## src/rtl/alu_sweep_sequencer_pkg.sv

```systemverilog
// Shared definitions for the ALU adder sweep sequencer: FSM state
// encoding, expected-sum width and the reference sum helper.
package alu_sweep_sequencer_pkg;

  typedef enum logic [2:0] {
    ST_IDLE      = 3'd0,
    ST_DRIVE     = 3'd1,
    ST_WAIT_EDGE = 3'd2,
    ST_SETTLE    = 3'd3,
    ST_CHECK     = 3'd4,
    ST_DONE      = 3'd5
  } state_t;

  // Full-width adder result; only the low byte is compared against Res.
  localparam int unsigned SUM_W = 9;

  function automatic logic [7:0] expected_sum(input logic [7:0] a,
                                               input logic [7:0] b);
    logic [SUM_W-1:0] s;
    s = {1'b0, a} + {1'b0, b};
    return s[7:0];
  endfunction

endpackage

```

## src/rtl/alu_sweep_phase_det.sv

```systemverilog
// ADR_CLK_P phase detector: registered edge detect, settle counter and
// per-pair timeout counter. Produces rise/fall, sample and timeout pulses.
module alu_sweep_phase_det #(
  parameter int unsigned SETTLE_CYCLES = 2,
  parameter int unsigned TIMEOUT       = 64
) (
  input  logic CLK,
  input  logic RESET,
  input  logic adr_clk_p,
  input  logic clr_timeout,
  input  logic wait_en,
  input  logic settle_en,
  output logic rise,
  output logic fall,
  output logic sample,
  output logic timeout
);

  localparam int unsigned SW = (SETTLE_CYCLES < 2) ? 1 : $clog2(SETTLE_CYCLES + 1);
  localparam int unsigned TW = (TIMEOUT < 2) ? 1 : $clog2(TIMEOUT + 1);

  logic          prev_q;
  logic [SW-1:0] settle_cnt_q;
  logic [TW-1:0] wait_cnt_q;

  assign rise    = ~prev_q & adr_clk_p;
  assign fall    = prev_q & ~adr_clk_p;
  assign sample  = settle_en & ~fall & (settle_cnt_q == SW'(SETTLE_CYCLES - 1));
  assign timeout = wait_en & ~rise & (wait_cnt_q == TW'(TIMEOUT - 1));

  // Previous ADR_CLK_P value for edge detection.
  always_ff @(posedge CLK or posedge RESET) begin
    if (RESET) prev_q <= 1'b0;
    else       prev_q <= adr_clk_p;
  end

  // Settle counter runs only while settling; a fall restarts the window.
  always_ff @(posedge CLK or posedge RESET) begin
    if (RESET)                  settle_cnt_q <= '0;
    else if (!settle_en || fall) settle_cnt_q <= '0;
    else                        settle_cnt_q <= settle_cnt_q + SW'(1);
  end

  // Timeout counter accumulates waiting cycles for the current pair only.
  always_ff @(posedge CLK or posedge RESET) begin
    if (RESET)                wait_cnt_q <= '0;
    else if (clr_timeout)     wait_cnt_q <= '0;
    else if (wait_en && !rise) wait_cnt_q <= wait_cnt_q + TW'(1);
  end

endmodule

```

## src/rtl/alu_sweep_sequencer.sv

```systemverilog
// Sweeps operand pairs through the ALU adder path and counts mismatches
// between Res and the modulo-256 sum.
// Optional: ALU_SWEEP_FLAGS_CHECK_EN also checks AllZeros against the sum.
module alu_sweep_sequencer
  import alu_sweep_sequencer_pkg::*;
#(
  parameter int unsigned PAIRS         = 256,
  parameter int unsigned B_STEP        = 1,
  parameter int unsigned SETTLE_CYCLES = 2,
  parameter int unsigned TIMEOUT       = 64
) (
  input  logic        CLK,
  input  logic        RESET,
  input  logic        Start,
  input  logic        ADR_CLK_P,
  input  logic [7:0]  Res,
  input  logic        AllZeros,
  output logic [7:0]  DV,
  output logic [7:0]  alu,
  output logic        AluSum,
  output logic        Busy,
  output logic        Done,
  output logic        Timeout,
  output logic [16:0] PairCount,
  output logic [15:0] ErrCount,
  output logic [7:0]  FirstErrA,
  output logic [7:0]  FirstErrB
);

  state_t state_q, state_d;

  logic [7:0]  a_q, b_q, res_q;
  logic [7:0]  fa_q, fb_q;
  logic [16:0] pair_q;
  logic [15:0] err_q;
  logic        tmo_q;
  logic        rise, fall, sample, tmo_pulse;
  logic        busy, last_pair, mismatch;
  logic [7:0]  exp_sum;

  alu_sweep_phase_det #(
    .SETTLE_CYCLES(SETTLE_CYCLES),
    .TIMEOUT      (TIMEOUT)
  ) u_phase_det (
    .CLK        (CLK),
    .RESET      (RESET),
    .adr_clk_p  (ADR_CLK_P),
    .clr_timeout(state_q == ST_DRIVE),
    .wait_en    (state_q == ST_WAIT_EDGE),
    .settle_en  (state_q == ST_SETTLE),
    .rise       (rise),
    .fall       (fall),
    .sample     (sample),
    .timeout    (tmo_pulse)
  );

  assign exp_sum   = expected_sum(a_q, b_q);
  assign last_pair = (pair_q + 17'd1) == 17'(PAIRS);

`ifdef ALU_SWEEP_FLAGS_CHECK_EN
  logic zero_q;

  // Zero flag captured alongside Res at the end of the settle window.
  always_ff @(posedge CLK or posedge RESET) begin
    if (RESET)                                 zero_q <= 1'b0;
    else if (state_q == ST_SETTLE && sample)   zero_q <= AllZeros;
  end

  // A pair with both a bad sum and a bad flag still counts once.
  always_comb begin
    mismatch = 1'b0;
    if ((res_q != exp_sum) || (zero_q != (exp_sum == 8'h00))) mismatch = 1'b1;
  end
`else
  logic unused_allzeros;
  assign unused_allzeros = AllZeros;

  // Sum-only comparison.
  always_comb begin
    mismatch = 1'b0;
    if (res_q != exp_sum) mismatch = 1'b1;
  end
`endif

  // State register.
  always_ff @(posedge CLK or posedge RESET) begin
    if (RESET) state_q <= ST_IDLE;
    else       state_q <= state_d;
  end

  // Next-state logic and state-decoded outputs.
  always_comb begin
    state_d = state_q;
    busy    = 1'b0;
    unique case (state_q)
      ST_IDLE, ST_DONE: if (Start) state_d = ST_DRIVE;
      ST_DRIVE: begin
        busy    = 1'b1;
        state_d = ST_WAIT_EDGE;
      end
      ST_WAIT_EDGE: begin
        busy = 1'b1;
        if (rise)           state_d = ST_SETTLE;
        else if (tmo_pulse) state_d = ST_DONE;
      end
      ST_SETTLE: begin
        busy = 1'b1;
        if (fall)        state_d = ST_WAIT_EDGE;
        else if (sample) state_d = ST_CHECK;
      end
      ST_CHECK: begin
        busy    = 1'b1;
        state_d = last_pair ? ST_DONE : ST_DRIVE;
      end
      default: state_d = ST_IDLE;
    endcase
  end

  // Operands, captured result and error statistics.
  always_ff @(posedge CLK or posedge RESET) begin
    if (RESET) begin
      a_q    <= '0;
      b_q    <= '0;
      res_q  <= '0;
      fa_q   <= '0;
      fb_q   <= '0;
      pair_q <= '0;
      err_q  <= '0;
      tmo_q  <= 1'b0;
    end else begin
      unique case (state_q)
        ST_IDLE, ST_DONE: begin
          if (Start) begin
            a_q    <= '0;
            b_q    <= '0;
            fa_q   <= '0;
            fb_q   <= '0;
            pair_q <= '0;
            err_q  <= '0;
            tmo_q  <= 1'b0;
          end
        end
        ST_WAIT_EDGE: if (!rise && tmo_pulse) tmo_q <= 1'b1;
        ST_SETTLE:    if (sample) res_q <= Res;
        ST_CHECK: begin
          if (mismatch) begin
            if (err_q == '0) begin
              fa_q <= a_q;
              fb_q <= b_q;
            end
            if (err_q != '1) err_q <= err_q + 16'd1;
          end
          pair_q <= pair_q + 17'd1;
          if (!last_pair) begin
            a_q <= a_q + 8'd1;
            b_q <= b_q + 8'(B_STEP);
          end
        end
        default: ;
      endcase
    end
  end

  assign DV        = a_q;
  assign alu       = b_q;
  assign AluSum    = busy;
  assign Busy      = busy;
  assign Done      = (state_q == ST_DONE);
  assign Timeout   = tmo_q;
  assign PairCount = pair_q;
  assign ErrCount  = err_q;
  assign FirstErrA = fa_q;
  assign FirstErrB = fb_q;

endmodule
```

## config.mk

```make
export PLATFORM = ihp-sg13g2
export DESIGN_NAME = alu_sweep_sequencer
export DESIGN_NICKNAME = d
export VERILOG_FILES = /design/src/rtl/alu_sweep_sequencer_pkg.sv /design/src/rtl/alu_sweep_phase_det.sv /design/src/rtl/alu_sweep_sequencer.sv
export SDC_FILE = /design/constraint.sdc
export NUM_CORES = 1
export LEC_CHECK = 0
export BUFFER_PORTS_ARGS = -buffer_cell sg13g2_buf_2
export CAP_MARGIN = 20
export CORE_MARGIN = 22
export CORE_UTILIZATION = 30
export DETAILED_ROUTE_END_ITERATION = 8
export PLACE_DENSITY_LB_ADDON = 0.2
export SLEW_MARGIN = 20
export SYNTH_ARGS = -nofsm -noshare
export SYNTH_HDL_FRONTEND = slang
export SYNTH_HIERARCHICAL = 1
export SYNTH_SLANG_ARGS = --single-unit
```

## constraint.sdc

```tcl
create_clock -name CLK -period 2.1 [get_ports CLK]
set_input_delay 0.105 -clock CLK [delete_from_list [all_inputs] [get_ports CLK]]
set_output_delay 0.105 -clock CLK [all_outputs]
set_load 0.02 [all_outputs]
```

## Word level (Yosys, flattened, before mapping)

Cells that the tools add are included.

- Input bits: 13
- Flip-flop bits (word level): 87

- Eq/ne operators: 18
- Bitwise logic cells: 10
- Reductions and logical operators: 19
- Mux-type cells: 32
- Add/sub/neg operators: 7

Operator list:

| cell | number |
|---|---|
| one-hot mux 8 bit (2 select lines) | 4 |
| 2-to-1 mux 8 bit | 7 |
| 2-to-1 mux 16 bit | 3 |
| one-hot mux 17 bit (2 select lines) | 1 |
| one-hot mux 16 bit (2 select lines) | 1 |
| 2-to-1 mux 3 bit | 6 |
| adder 17 x 1 -> 17 bit, second input constant | 1 |
| == test 17 x 9 -> 1 bit, second input constant | 1 |
| 2-to-1 mux 17 bit | 1 |
| adder 16 x 1 -> 16 bit, second input constant | 1 |
| adder 8 x 1 -> 8 bit, second input constant | 2 |
| zero test 16 bit | 1 |
| != test 16 bit, second input constant | 1 |
| one-hot mux 3 bit (5 select lines) | 1 |
| 2-to-1 mux 7 bit | 2 |
| != test 2 bit, second input constant | 6 |
| AND reduction 3 bit | 3 |
| adder 8 bit | 1 |
| != test 8 bit | 1 |
| AND reduction 4 bit | 2 |
| adder 7 x 1 -> 7 bit, second input constant | 1 |
| == test 7 x 6 -> 1 bit, second input constant | 1 |
| bitwise AND 1 bit | 6 |
| == test 3 x 2 -> 1 bit, second input constant | 2 |
| 17 further kinds | 30 |

## Depth between registers and ports, before layout

Gate-level depths: netlist (run 1).

- Depth in word-level cells: 8
- Depth in mapped cells: 13
- Gate-level depth less buffers: 9

## Modules after synthesis

The synthesis (run 1) kept the hierarchy.

Modules (own cells, without submodules):

| module | area each (µm²) | cells each | seq. area each (µm²) | times used |
|---|---|---|---|---|
| alu_sweep_sequencer | 8538.0 | 565 | 3772.1 | 1 |
| alu_sweep_phase_det | 854.6 | 47 | 489.9 | 1 |

## Least setup slack after synthesis (run 1)

OpenSTA, ideal clock, no wires.

- Path type: register to register
- From: register pair_q[2], in the netlist PairCount[2]
- To: register a_q[0], in the netlist DV[0]
- Path buffers: 4
- Library setup time: 118 ps
- Setup slack: 231 ps
- Cell stages (with the launch flop): 13
- Arrival time: 1751 ps
- Cell sequence: dfrbpq_1 and4_1 buf_4 and3_1 buf_8 nand3_1 nor4_2 nand4_1 a21oi_2 nand2b_1 buf_8 buf_16 mux2_1

- Cells in the longest elaborated chain, start to end: 4

RTL lines:

| item | line | source |
|---|---|---|
| start: declaration | alu_sweep_sequencer.sv:34 | `logic [16:0] pair_q;` |
| start signal: assignment | alu_sweep_sequencer.sv:153 | `pair_q <= pair_q + 17'd1;` |
| adder 17 x 1 -> 17 bit | alu_sweep_sequencer.sv:58 | `assign last_pair = (pair_q + 17'd1) == 17'(PAIRS);` |
| == test 17 x 9 -> 1 bit | alu_sweep_sequencer.sv:58 |  |
| != test 2 bit (no source line) | -- |  |
| AND reduction 3 bit (no source line) | -- |  |
| end signal: assignment | alu_sweep_sequencer.sv:155 | `a_q <= a_q + 8'd1;` |
| end: declaration | alu_sweep_sequencer.sv:32 | `logic [7:0] a_q, b_q, res_q;` |

Every way passes these cells.
A chain may end at the register's enable or synchronous reset.

## Final worst setup path (run 1)

- From: register pair_q[1], in the netlist PairCount[1]
- To: register b_q[5], in the netlist alu[5]

- Cells in the longest elaborated chain, start to end: 4

RTL lines:

| item | line | source |
|---|---|---|
| adder 17 x 1 -> 17 bit | alu_sweep_sequencer.sv:58 |  |
| == test 17 x 9 -> 1 bit | alu_sweep_sequencer.sv:58 |  |
| != test 2 bit (no source line) | -- |  |
| AND reduction 3 bit (no source line) | -- |  |
| end signal: assignment | alu_sweep_sequencer.sv:156 | `b_q <= b_q + 8'(B_STEP);` |
| end: declaration | alu_sweep_sequencer.sv:32 |  |

Every way passes these cells.

==> results.txt, run 1 <==
----------------------------------------------------
[Worst setup path]
  Worst setup EP type ... register
  Slowest-stage cell, CP ... sg13g2_and4_1
  CP Data Required Time ... 2.28 ns
  Crit path cell chain ... and4_1 -> and3_1 -> nand3_1 -> nor4_2 -> nand4_1 -> a21oi_2 -> buf_1 -> buf_2 -> or2_1 -> mux2_1 -> o21ai_1
  Data arrival time of the worst path ... 2.09 ns
  Critical Setup Path Class ... reg -> reg
  Crit-path max cell delay ... approximately 0.24 ns
  Largest driver fanout on the critical path ... 7
  Crit start category ... register

[Synthesis]
  Library cell with the largest summed area after synthesis ... sg13g2_dfrbpq_1
  Cell area after synthesis ... 9390 µm²
  Count of synthesis-stage warnings from yosys ... 4
  Post-synthesis instance total ... 612
  Number of distinct library cell variants in the gate-level netlist after synthesis ... 35
  Synthesized Nets ... around 630
  Fraction of post-synthesis cell area in the top cell type by area ... 45.4%
  Average size of a mapped cell ... 15.3 µm²
  Synth top area cells ... sg13g2_dfrbpq_1 (45%), sg13g2_o21ai_1 (7.4%), sg13g2_nand2_1 (6.0%)
  Proportion of synthesized chip area in sequential cells ... 45.4%
  Most frequently used flop master after synthesis ... sg13g2_dfrbpq_1
  Synth Register Bits ... 87

[Placement]
  Detailed placer's ending HPWL ... 15800 µm
  Final weighted congestion of routability-driven global placement ... 0.506
  Quantity of I/O buffers inserted on ports ... 80
  Number of placed cells counting well taps ... about 700

[Clock tree]
  Buffers from clock root to sink, at most ... 2
  TritonCTS clock tree ... done
  Root buffer selected by CTS ... sg13g2_buf_8
  Clk pin slew, worst setup/hold paths ... 0.03 ns
  Worst-Skew Late Latency ... 0.30 ns
  Depth of the CTS H-tree ... 4
  Inserted Clock Buffers ... 17
  Number of clock sinks seen by CTS ... 87

[Timing]
  Setup Total Neg Slack ... 0 ns
  Maximum clock frequency ... approximately 0.52 GHz
  Shortest clock period the worst path allows after layout ... 1.92 ns
  Final Cycle Share ... 91.4%
  Final Skew ... ~0.0060 ns
  Pins over their fanout limit ... 1
  Final max-slew violation count ... 0
  Transition time at the pin with the least slew margin ... 0.297 ns
  Number of failing hold endpoints at the final stage ... 0
  Final setup violating endpoints ... 0
  Worst relative slew slack ... 88.2%
  RSZ-0062 raised after global routing ... no

[Cells and area]
  Fraction of final layout cells with drive strength greater than 1 ... 16.6%
  ANT cells ... 0
  Number of nets in the layout ... around 750
  Number of non-filler instances in the completed layout ... 748
  Area growth, synth to finish ... 17.7%

[Route]
  Final WL ... 20200 µm
  Vias ... 4595
  Routed via count divided by cell count ... 6.14
  WL per Instance ... 27.0 µm
  Remaining routing DRC violations ... 0
  Metal3 wire length ... 8990 µm
  Length of routed wiring on Metal2 ... roughly 11000 µm
  Routed Metal4 length ... 342 µm
  Number of detailed-routing iterations run before antenna repair ... 4
  Remaining antenna violation count ... 0
  First DRT Iteration DRCs ... 176

[Power and ir drop]
  Sequential power share ... 47.7%
  Net switching power ... 1.36 mW
  Relative contribution of combinational cells to total power ... between 20% and 30%
  Switching power share of the total ... 24.8%
  Power Density ... 496 nW/µm²
  Leakage power summed over all cells ... ~1300 nW
  Worst VDD drop ... about 0.0058 V
  Clock network fraction of design power ... 30.9%
  Internal power summed over all cells ... just over 4 mW

[Floorplan]
  Number of well-tap cells placed ... 0
  Vert. Die Dim ... 221 µm
  Count of boundary I/O pins ... 82
  Core region area ... 30700 µm²
  Die area ... between 40000 and 50000 µm²
  Initial Utilization ... 30.6%
  Row cnt ... 46
  Die extent in x ... 221 µm

[Min path]
  Path class of the lowest-slack min-delay path ... in -> async

[Outcome]
  Outcome ... finished with violations
  Violations in the final reports ... fanout limit

[GRT]
  Overall global routing resource usage ... 5.64%
  Via count of the first global-routing pass ... 4554
  Overflow left after global routing ... 0
  Largest net degree at the start of global routing ... 17
  Wire length of the first global-routing pass ... 31200 µm
  Initial antenna violation count ... 0

[Job]
  MaxCap Viol Count ... 0

----------------------------------------------------
power groups by stage:
stage,sequential (mW),combinational [mW],clock [mW]
2_1_floorplan,2.64,0.838,0
5_1_grt,2.63,1.31,1.81
3_3_place_gp,2.63,1.16,0
3_5_place_dp,2.64,1.17,0
6_report,2.61,1.17,1.70
4_1_cts,2.62,1.19,1.74
logic make-up (layout without fill, tap and decap cells):
family,after synthesis,in the layout,share of synthesized area [%]
muxes,18,18,3.48
DFF,87,87,45.4
xor gates and xnor gates,27,27,4.17
and+or+nand+nor,252,252,23.8
AOI/OAI and AO/OA,143,143,15.1
buffers and inverters,85,221,8.04
Yosys cell counts, types with 5 or more instances:
cell / n
sg13g2_nand2b_1: 5
sg13g2_nand3_1: 22
sg13g2_and2_1: 14
sg13g2_buf_4: 12
sg13g2_o21ai_1: 77
sg13g2_nor2b_1: 8
sg13g2_buf_2: 9
sg13g2_a21oi_1: 26
sg13g2_a22oi_1: 16
sg13g2_nor2_1: 43
sg13g2_buf_1: 21
sg13g2_nor3_1: 19
sg13g2_nor4_1: 11
sg13g2_or2_1: 8
sg13g2_nand3b_1: 8
sg13g2_nand4_1: 12
sg13g2_mux2_1: 18
sg13g2_xor2_1: 8
sg13g2_xnor2_1: 19
sg13g2_nand2_2: 8
sg13g2_a21o_1: 19
sg13g2_or3_1: 5
sg13g2_inv_1: 38
sg13g2_dfrbpq_1: 87
sg13g2_nand2_1: 78
layout make-up:
cell class                      instances  area [µm²]
Clock buffer                           17         749
Fill cell                            1995       19700
Inverter                               38         207
Sequential cell                        87        4260
Multi-Input combinational cell        440        4380
Clock inverter                          9        49.0
Timing Repair Buffer                  157        1410
final timing paths:
| check | startpoint | to | slack, ns | cells after the start |
|---|---|---|---|---|
| worst max-delay path | PairCount[1] | alu[5] | 0.18 | 11 |
| worst min-delay path | RESET | u_phase_det/settle_cnt_q[0] | 0.07 | 2 |
| worst max register to register | PairCount[1] | alu[5] | 0.18 | 11 |
| worst min register to register | FirstErrB[1] | FirstErrB[1] | 0.28 | 2 |
| max in group asynchronous | RESET | PairCount[3] | 1.28 | 5 |
| min in group CLK | Start | state_q[0] | 0.08 | 3 |
routing by layer:
layer | global-route usage, % | share of wire [%] | vias up
Metal5 | 0 | 0 | -
Metal4 | 0 | 1.7 | 0
Metal3 | 8.87 | 44 | 58
Metal2 | 14.3 | 54 | 2113
Metal1 | - | - | 2424
cells in the final DEF (no fill, tap or decap):
master and count:
sg13g2_nor4_2 2, sg13g2_nand2b_2 1, sg13g2_a22oi_1 16, sg13g2_or4_1 2, sg13g2_xor2_1 8, sg13g2_nor3_1 19
sg13g2_inv_1 47, sg13g2_xnor2_1 19, sg13g2_nand2_1 78, sg13g2_dfrbpq_1 87, sg13g2_nor4_1 11, sg13g2_a221oi_1 3
sg13g2_buf_1 55, sg13g2_nand2b_1 5, sg13g2_buf_2 91, sg13g2_nor2_1 43, sg13g2_buf_8 2, sg13g2_and4_1 2
sg13g2_nor2b_1 8, sg13g2_a21o_1 19, sg13g2_dlygate4sd3_1 9, sg13g2_and2_1 14, sg13g2_or2_1 8, sg13g2_nand3_1 22
sg13g2_a21oi_2 2, sg13g2_o21ai_1 77, sg13g2_a21oi_1 26, sg13g2_nand2_2 8, sg13g2_or3_1 5, sg13g2_buf_4 1
sg13g2_nand4_1 12, sg13g2_mux2_1 18, sg13g2_and3_1 3, sg13g2_nor2_2 1, sg13g2_nand3b_1 8, sg13g2_buf_16 16
what timing repair did:
item / CTS / global route
resized for setup: 0 / 2
hold buffers: 7 / 2
endpoints found under the setup margin: 0 / 17
endpoints found under the hold margin: 7 / 2
setup buffers: 0 / 3
worst max-delay path: cells and delay by family, from the launching register on:
kind	cells	cell delay, ns
simple gates	6	1.03
buf+inv	2	0.29
mux	1	0.09
compound gates	2	0.16
flops	1	0.23
registers in the layout (all words and copies together), names as in the netlist:
| signal | cells |
|---|---|
| u_phase_det/prev_q | 1 |
| DV | 8 |
| FirstErrA | 8 |
| u_phase_det/settle_cnt_q | 2 |
| Timeout | 1 |
| ErrCount | 16 |
| res_q | 8 |
| u_phase_det/wait_cnt_q | 7 |
| FirstErrB | 8 |
| state_q | 3 |
| alu | 8 |
| PairCount | 17 |
metrics by stage:
step	cell area, µm²	util [%]	power [mW]	setup WS, ns	hold WS [ns]
floorplan	9390	-	3.48	0.231	0.137
global route	11100	36.0	5.75	0.00724	0.0642
finish	11100	36.0	5.48	0.181	0.0749
detailed placement	10100	32.8	3.81	0.119	0.217
global placement	10100	32.8	3.80	0.160	0.217
CTS	11000	35.8	5.54	0.107	0.00178
No activity file was read; power rests on OpenSTA's default activity.
==> run 2, diff against run 1 <==
==> constraint.sdc (replaced) <==
create_clock -name CLK -period 2.1 [get_ports CLK]
set_input_delay 0.63 -clock CLK [delete_from_list [all_inputs] [get_ports CLK]]
set_output_delay 0.63 -clock CLK [all_outputs]
set_load 0.02 [all_outputs]
==> results.txt, run 2 (synthesis results as in run 1) <==
----------------------------------------------------
[Cells and area]
  Area growth, synth to finish ... 16.4%
  Final std cell area, no fill ... 10900 µm²
  Most common cell after layout, fill and taps aside ... sg13g2_buf_2
  ANT cells ... 0
  Max FFs per register ... 17
  Fraction of final layout cells with drive strength greater than 1 ... 17.8%
  Number of nets in the layout ... 743
  Share of the core filled with cells in the final layout ... 35.6%
  Leading cell types in the layout, fill and taps excluded ... sg13g2_buf_2 (93), sg13g2_dfrbpq_1 (86), sg13g2_nand2_1 (78), sg13g2_o21ai_1 (77), sg13g2_buf_1 (49)
  Final-layout fill cell count ... 2011

[Route]
  Routed Metal4 length ... 386 µm
  Remaining antenna violation count ... 0
  Remaining routing DRC violations ... 0
  Metal3 wire length ... 9060 µm
  Routed via count divided by cell count ... 6.22
  Length of routed wiring on Metal2 ... 11000 µm
  Vias ... 4581
  First DRT Iteration DRCs ... 175
  WL per Instance ... 27.8 µm
  Final WL ... just over 20000 µm
  Number of detailed-routing iterations run before antenna repair ... 4

[GRT]
  Initial antenna violation count ... 0
  Largest net degree at the start of global routing ... 17
  Via count of the first global-routing pass ... 4714
  Overall global routing resource usage ... 5.73%
  Wire length of the first global-routing pass ... 31900 µm
  Overflow left after global routing ... 0

[Worst setup path]
  Slowest-stage cell, CP ... sg13g2_a21o_1
  Startpoint of the most critical setup path ... alu[1]
  Crit path cell chain ... buf_2 -> a22oi_1 -> o21ai_1 -> a21o_1 -> nand3_1 -> a21oi_1 -> nand4_1 -> buf_2 -> nor2_2 -> buf_1 -> buf_4 -> nor2_1 -> a22oi_1
  Worst Reg2Reg Path Length in Cells ... 13
  Crit-path max cell delay ... 0.21 ns
  Data arrival time of the worst path ... 2.08 ns
  Crit start category ... register
  Number of cells on the critical path ... 13
  Critical Setup Path Class ... reg -> reg
  Largest driver fanout on the critical path ... 8
  Worst setup EP type ... register
  Buffering stage count on the worst path with inverters included ... 4
  CP Data Required Time ... about 2.3 ns
  Reg2Reg Launch Point ... alu[1]
  Cell family with the largest share of critical-path delay ... compound AO/OA/AOI/OAI gates
  FF-to-FF setup slack ... around 0.20 ns

[Clock tree]
  Number of clock sinks seen by CTS ... 87
  TritonCTS clock tree ... done
  Depth of the CTS H-tree ... 4
  Root buffer selected by CTS ... sg13g2_buf_8
  Buffers from clock root to sink, at most ... 2
  Clk pin slew, worst setup/hold paths ... 0.03 ns
  Inserted Clock Buffers ... 17
  Hold-fix buffers at CTS ... 0
  Worst-Skew Late Latency ... between 0.3 and 0.4 ns

[Floorplan]
  Core region area ... 30700 µm²
  Number of well-tap cells placed ... 0
  Die extent in x ... 221 µm
  Initial Utilization ... between 30% and 40%
  Vert. Die Dim ... 221 µm
  Count of boundary I/O pins ... a little over 80
  Row cnt ... 46
  Die area ... 48800 µm²

[Timing]
  Final Skew ... 0.0225 ns
  Maximum clock frequency ... 0.526 GHz
  Number of failing hold endpoints at the final stage ... 0
  Transition time at the pin with the least slew margin ... 0.290 ns
  Final Cycle Share ... 90.5%
  Shortest clock period the worst path allows after layout ... 1.90 ns
  RSZ-0062 raised after global routing ... no
  Pins over their fanout limit ... 1
  Worst relative slew slack ... 88.5%
  Final setup violating endpoints ... 0
  Final max-slew violation count ... 0
  Setup Total Neg Slack ... 0 ns

[Placement]
  Final weighted congestion of routability-driven global placement ... around 0.51
  Placed instance area ... around 10000 µm²
  Detailed placer's ending HPWL ... 15700 µm
  Quantity of I/O buffers inserted on ports ... 80

[Min path]
  Path class of the lowest-slack min-delay path ... reg -> reg
  Cell count of the worst hold path ... 2
  Hold Crit Start ... FirstErrA[2]

[Outcome]
  Outcome ... finished with violations
  Violations in the final reports ... fanout limit

[Power and ir drop]
  Power Density ... 501 nW/µm²
  Worst VDD drop ... 0.00508 V
  Leakage power summed over all cells ... 1290 nW

[Job]
  MaxCap Viol Count ... 0

----------------------------------------------------
-- run 2: cell types whose count changed in the layout (fill, tap and decap cells not counted), sizes merged --
| cell | before | now |
|---|---|---|
| buf | 165 | 163 |
| dlygate4sd3 | 9 | 0 |
-- run 2: path summary, 6_finish.rpt --
path                                 to
max                        ErrCount[12]
min                        FirstErrA[2]
max reg2reg                ErrCount[12]
min reg2reg                FirstErrA[2]
max in group asynchronous  FirstErrA[7]
min in group asynchronous        alu[1]
-- run 2: layout make-up --
type	count	area (µm²)	area share (%)
multi-input combinational	440	4380	40.1
clock buffer	17	749	6.85
inverter	38	209	1.91
clock inverter	9	49.0	0.448
sequential	87	4260	39.0
timing repair buffer	146	1280	11.7
-- run 2: through the flow --
step / hold WS, ns / cells / worst slack [ns] / total power [mW]
floorplan: 0.256 / 612 / 0.231 / 3.47
global placement: 0.267 / 709 / 0.143 / 3.79
detailed placement: 0.272 / 709 / 0.0824 / 3.81
CTS: 0.281 / 735 / 0.0728 / 5.53
global route: 0.301 / 737 / 0.00676 / 5.76
finish: 0.278 / 737 / 0.198 / 5.48
-- run 2: power by group --
part           switching (mW)  internal [mW]  total, mW
clock network           0.548           1.15       1.70
logic                   0.700          0.451       1.15
registers               0.124           2.50       2.63
-- run 2: worst reg2reg max path: cells and delay by family, from the launching register on --
family | cells | stage delay [ns]
compound gates | 5 | 0.67
simple gates | 4 | 0.36
buf+inv | 4 | 0.54
flops | 1 | 0.19
-- run 2: repair_timing --
| action | CTS | global route |
|---|---|---|
| setup endpoints to repair | 0 | 30 |
| gates resized for setup | 0 | 7 |
| setup buffers | 0 | 2 |
| hold endpoints to repair | 0 | 0 |
-- run 2: per-layer routing --
metal   part of all wire (%)  up-vias  track usage [%]
Metal1                     -     2399                -
Metal4                   1.9        4           0.0183
Metal5                 0.049        -                0
Metal2                    54     2078             14.3
Metal3                    44      100             9.18
==> run 3, diff against run 2 <==
--- a/config.mk
+++ b/config.mk
@@ -7,7 +7,7 @@
 export LEC_CHECK = 0
 export BUFFER_PORTS_ARGS = -buffer_cell sg13g2_buf_2
 export CAP_MARGIN = 20
-export CORE_MARGIN = 22
+export CORE_MARGIN = 35
 export CORE_UTILIZATION = 30
 export DETAILED_ROUTE_END_ITERATION = 8
 export PLACE_DENSITY_LB_ADDON = 0.2
==> constraint.sdc (replaced) <==
create_clock -name CLK -period 2.1 [get_ports CLK]
set_input_delay 0.525 -clock CLK [delete_from_list [all_inputs] [get_ports CLK]]
set_output_delay 0.525 -clock CLK [all_outputs]
set_load 0.02 [all_outputs]
==> results.txt, run 3 (synthesis results as in run 1) <==
----------------------------------------------------
[Worst setup path]
  Largest driver fanout on the critical path ... 5
  Slowest-stage cell, CP ... sg13g2_or4_1
  Buffering stage count on the worst path with inverters included ... 1
  Worst setup EP type ... register
  Crit start category ... register
  Worst Reg2Reg Path Length in Cells ... 10
  Data arrival time of the worst path ... around 2.1 ns
  CP Data Required Time ... 2.27 ns
  Crit path cell chain ... nand2_1 -> a221oi_1 -> a221oi_1 -> nor2b_2 -> mux2_1 -> a22oi_1 -> nor2_2 -> or4_1 -> buf_1 -> o21ai_1
  Number of cells on the critical path ... 10
  FF-to-FF setup slack ... 0.14 ns
  Crit-path max cell delay ... ~0.33 ns
  Cell family with the largest share of critical-path delay ... simple AND/OR/NAND/NOR gates
  Most common cell on crit path ... sg13g2_a221oi_1
  Worst Setup EP ... FirstErrA[6]
  Reg2Reg Launch Point ... DV[0]
  Critical Setup Path Class ... reg -> reg
  Startpoint of the most critical setup path ... DV[0]
  Endpoint of the most critical register-to-register path ... FirstErrA[6]

[Clock tree]
  Buffers from clock root to sink, at most ... 2
  TritonCTS clock tree ... done
  Worst-Skew Late Latency ... about 0.30 ns
  Depth of the CTS H-tree ... 4
  Hold-fix buffers at CTS ... 0
  Inserted Clock Buffers ... 17
  Root buffer selected by CTS ... sg13g2_buf_8
  Clk pin slew, worst setup/hold paths ... 0.03 ns
  Number of clock sinks seen by CTS ... 87

[Min path]
  Path class of the lowest-slack min-delay path ... reg -> reg

[Floorplan]
  Count of boundary I/O pins ... 82
  Row cnt ... 46
  Initial Utilization ... 30.6%
  Vert. Die Dim ... around 250 µm
  Number of well-tap cells placed ... 0
  Core region area ... slightly above 30000 µm²
  Die area ... 61000 µm²
  Die extent in x ... 247 µm

[Placement]
  Placed instance area ... 10100 µm²
  Final weighted congestion of routability-driven global placement ... slightly above 0.5
  Setup slack at placement ... -0.0494 ns
  Quantity of I/O buffers inserted on ports ... 80
  Detailed placer's ending HPWL ... 17100 µm

[Cells and area]
  Fraction of final layout cells with drive strength greater than 1 ... 16.7%
  Max FFs per register ... 17
  Final std cell area, no fill ... 10900 µm²
  Leading cell types in the layout, fill and taps excluded ... sg13g2_dfrbpq_1 (87), sg13g2_buf_2 (86), sg13g2_nand2_1 (78), sg13g2_o21ai_1 (77), sg13g2_buf_1 (59)
  Number of nets in the layout ... about 750
  Most common cell after layout, fill and taps aside ... sg13g2_dfrbpq_1
  ANT cells ... 0
  Share of the core filled with cells in the final layout ... 35.6%
  Area growth, synth to finish ... 16.5%

[Route]
  WL per Instance ... about 30 µm
  Routed via count divided by cell count ... 6.12
  Final WL ... roughly 22000 µm
  Remaining antenna violation count ... 0
  Number of detailed-routing iterations run before antenna repair ... 4
  Remaining routing DRC violations ... 0
  First DRT Iteration DRCs ... 176
  Vias ... 4535

[Timing]
  Final setup violating endpoints ... 0
  Final Worst Setup Slack ... 0.137 ns
  RSZ-0062 raised after global routing ... no
  Number of failing hold endpoints at the final stage ... 0
  Final Skew ... 0.00632 ns
  Final Cycle Share ... 93.5%
  Shortest clock period the worst path allows after layout ... about 2.0 ns
  Final max-slew violation count ... 0
  Transition time at the pin with the least slew margin ... 0.304 ns
  Worst relative slew slack ... 87.9%
  Pins over their fanout limit ... 1
  Maximum clock frequency ... 0.509 GHz

[Power and ir drop]
  Worst VDD drop ... roughly 0.0058 V
  Leakage power summed over all cells ... 1280 nW
  Power Density ... 502 nW/µm²
  Overall Power ... about 5.5 mW

[Outcome]
  Outcome ... finished with violations
  Violations in the final reports ... fanout limit

[GRT]
  Via count of the first global-routing pass ... between 4k and 5k
  Overflow left after global routing ... 0
  Initial antenna violation count ... 0
  Overall global routing resource usage ... under 10%
  Wire length of the first global-routing pass ... approximately 33000 µm
  Largest net degree at the start of global routing ... 17

[Job]
  MaxCap Viol Count ... 0

----------------------------------------------------
==> run 3: metal layers <==
| metal | up-vias | track usage, % | routed length [µm] | part of all wire [%] |
|---|---|---|---|---|
| Metal5 | - | 0 | 0 | 0 |
| Metal4 | 0 | 0.181 | 435 | 2.0 |
| Metal3 | 51 | 7.78 | 9850 | 45 |
| Metal2 | 2083 | 11.3 | 11400 | 53 |
| Metal1 | 2401 | - | - | - |
==> run 3: layout make-up <==
cell class / instances / area [µm²]
fill: 2016 / 19800
sequential: 87 / 4260
timing repair buffer: 150 / 1290
inverter: 38 / 207
clock buffer: 17 / 749
multi-input combinational: 440 / 4390
clock inverter: 9 / 49.0
==> run 3: report_power, final <==
group          internal (mW)  switching, mW
logic                  0.451          0.704
registers               2.50          0.126
clock network           1.15          0.549
==> run 3: through the flow <==
stage               hold slack [ns]  TNS [ns]  instances
CTS                           0.283         0        737
finish                        0.280         0        741
global placement              0.268         0        710
global route                  0.297         0        741
detailed placement            0.274    -0.313        710
floorplan                     0.256         0        612
==> run 3: worst min-delay path, cell delays in order (launching register included) <==
cell,delay (ns)
sg13g2_dfrbpq_1,0.17
sg13g2_nand2_1,0.03
sg13g2_o21ai_1,0.04
==> run 3: worst min-delay path by stage <==
stage / startpoint / endpoint / slack [ns] / cells after the start
2_1_floorplan: u_phase_det/settle_cnt_q[0] / u_phase_det/settle_cnt_q[0] / 0.26 / 1
3_5_place_dp: u_phase_det/settle_cnt_q[0] / u_phase_det/settle_cnt_q[0] / 0.27 / 1
4_1_cts: FirstErrB[5] / FirstErrB[5] / 0.28 / 2
5_1_grt: u_phase_det/settle_cnt_q[0] / u_phase_det/settle_cnt_q[0] / 0.30 / 1
6_report: FirstErrB[5] / FirstErrB[5] / 0.28 / 2
3_3_place_gp: u_phase_det/settle_cnt_q[0] / u_phase_det/settle_cnt_q[0] / 0.27 / 1
==> run 3: what timing repair did <==
item                       in CTS  in global routing
setup endpoints to repair      13                 25
gates resized for setup         0                  2
setup buffers                   1                  4
pin swaps                       1                  1
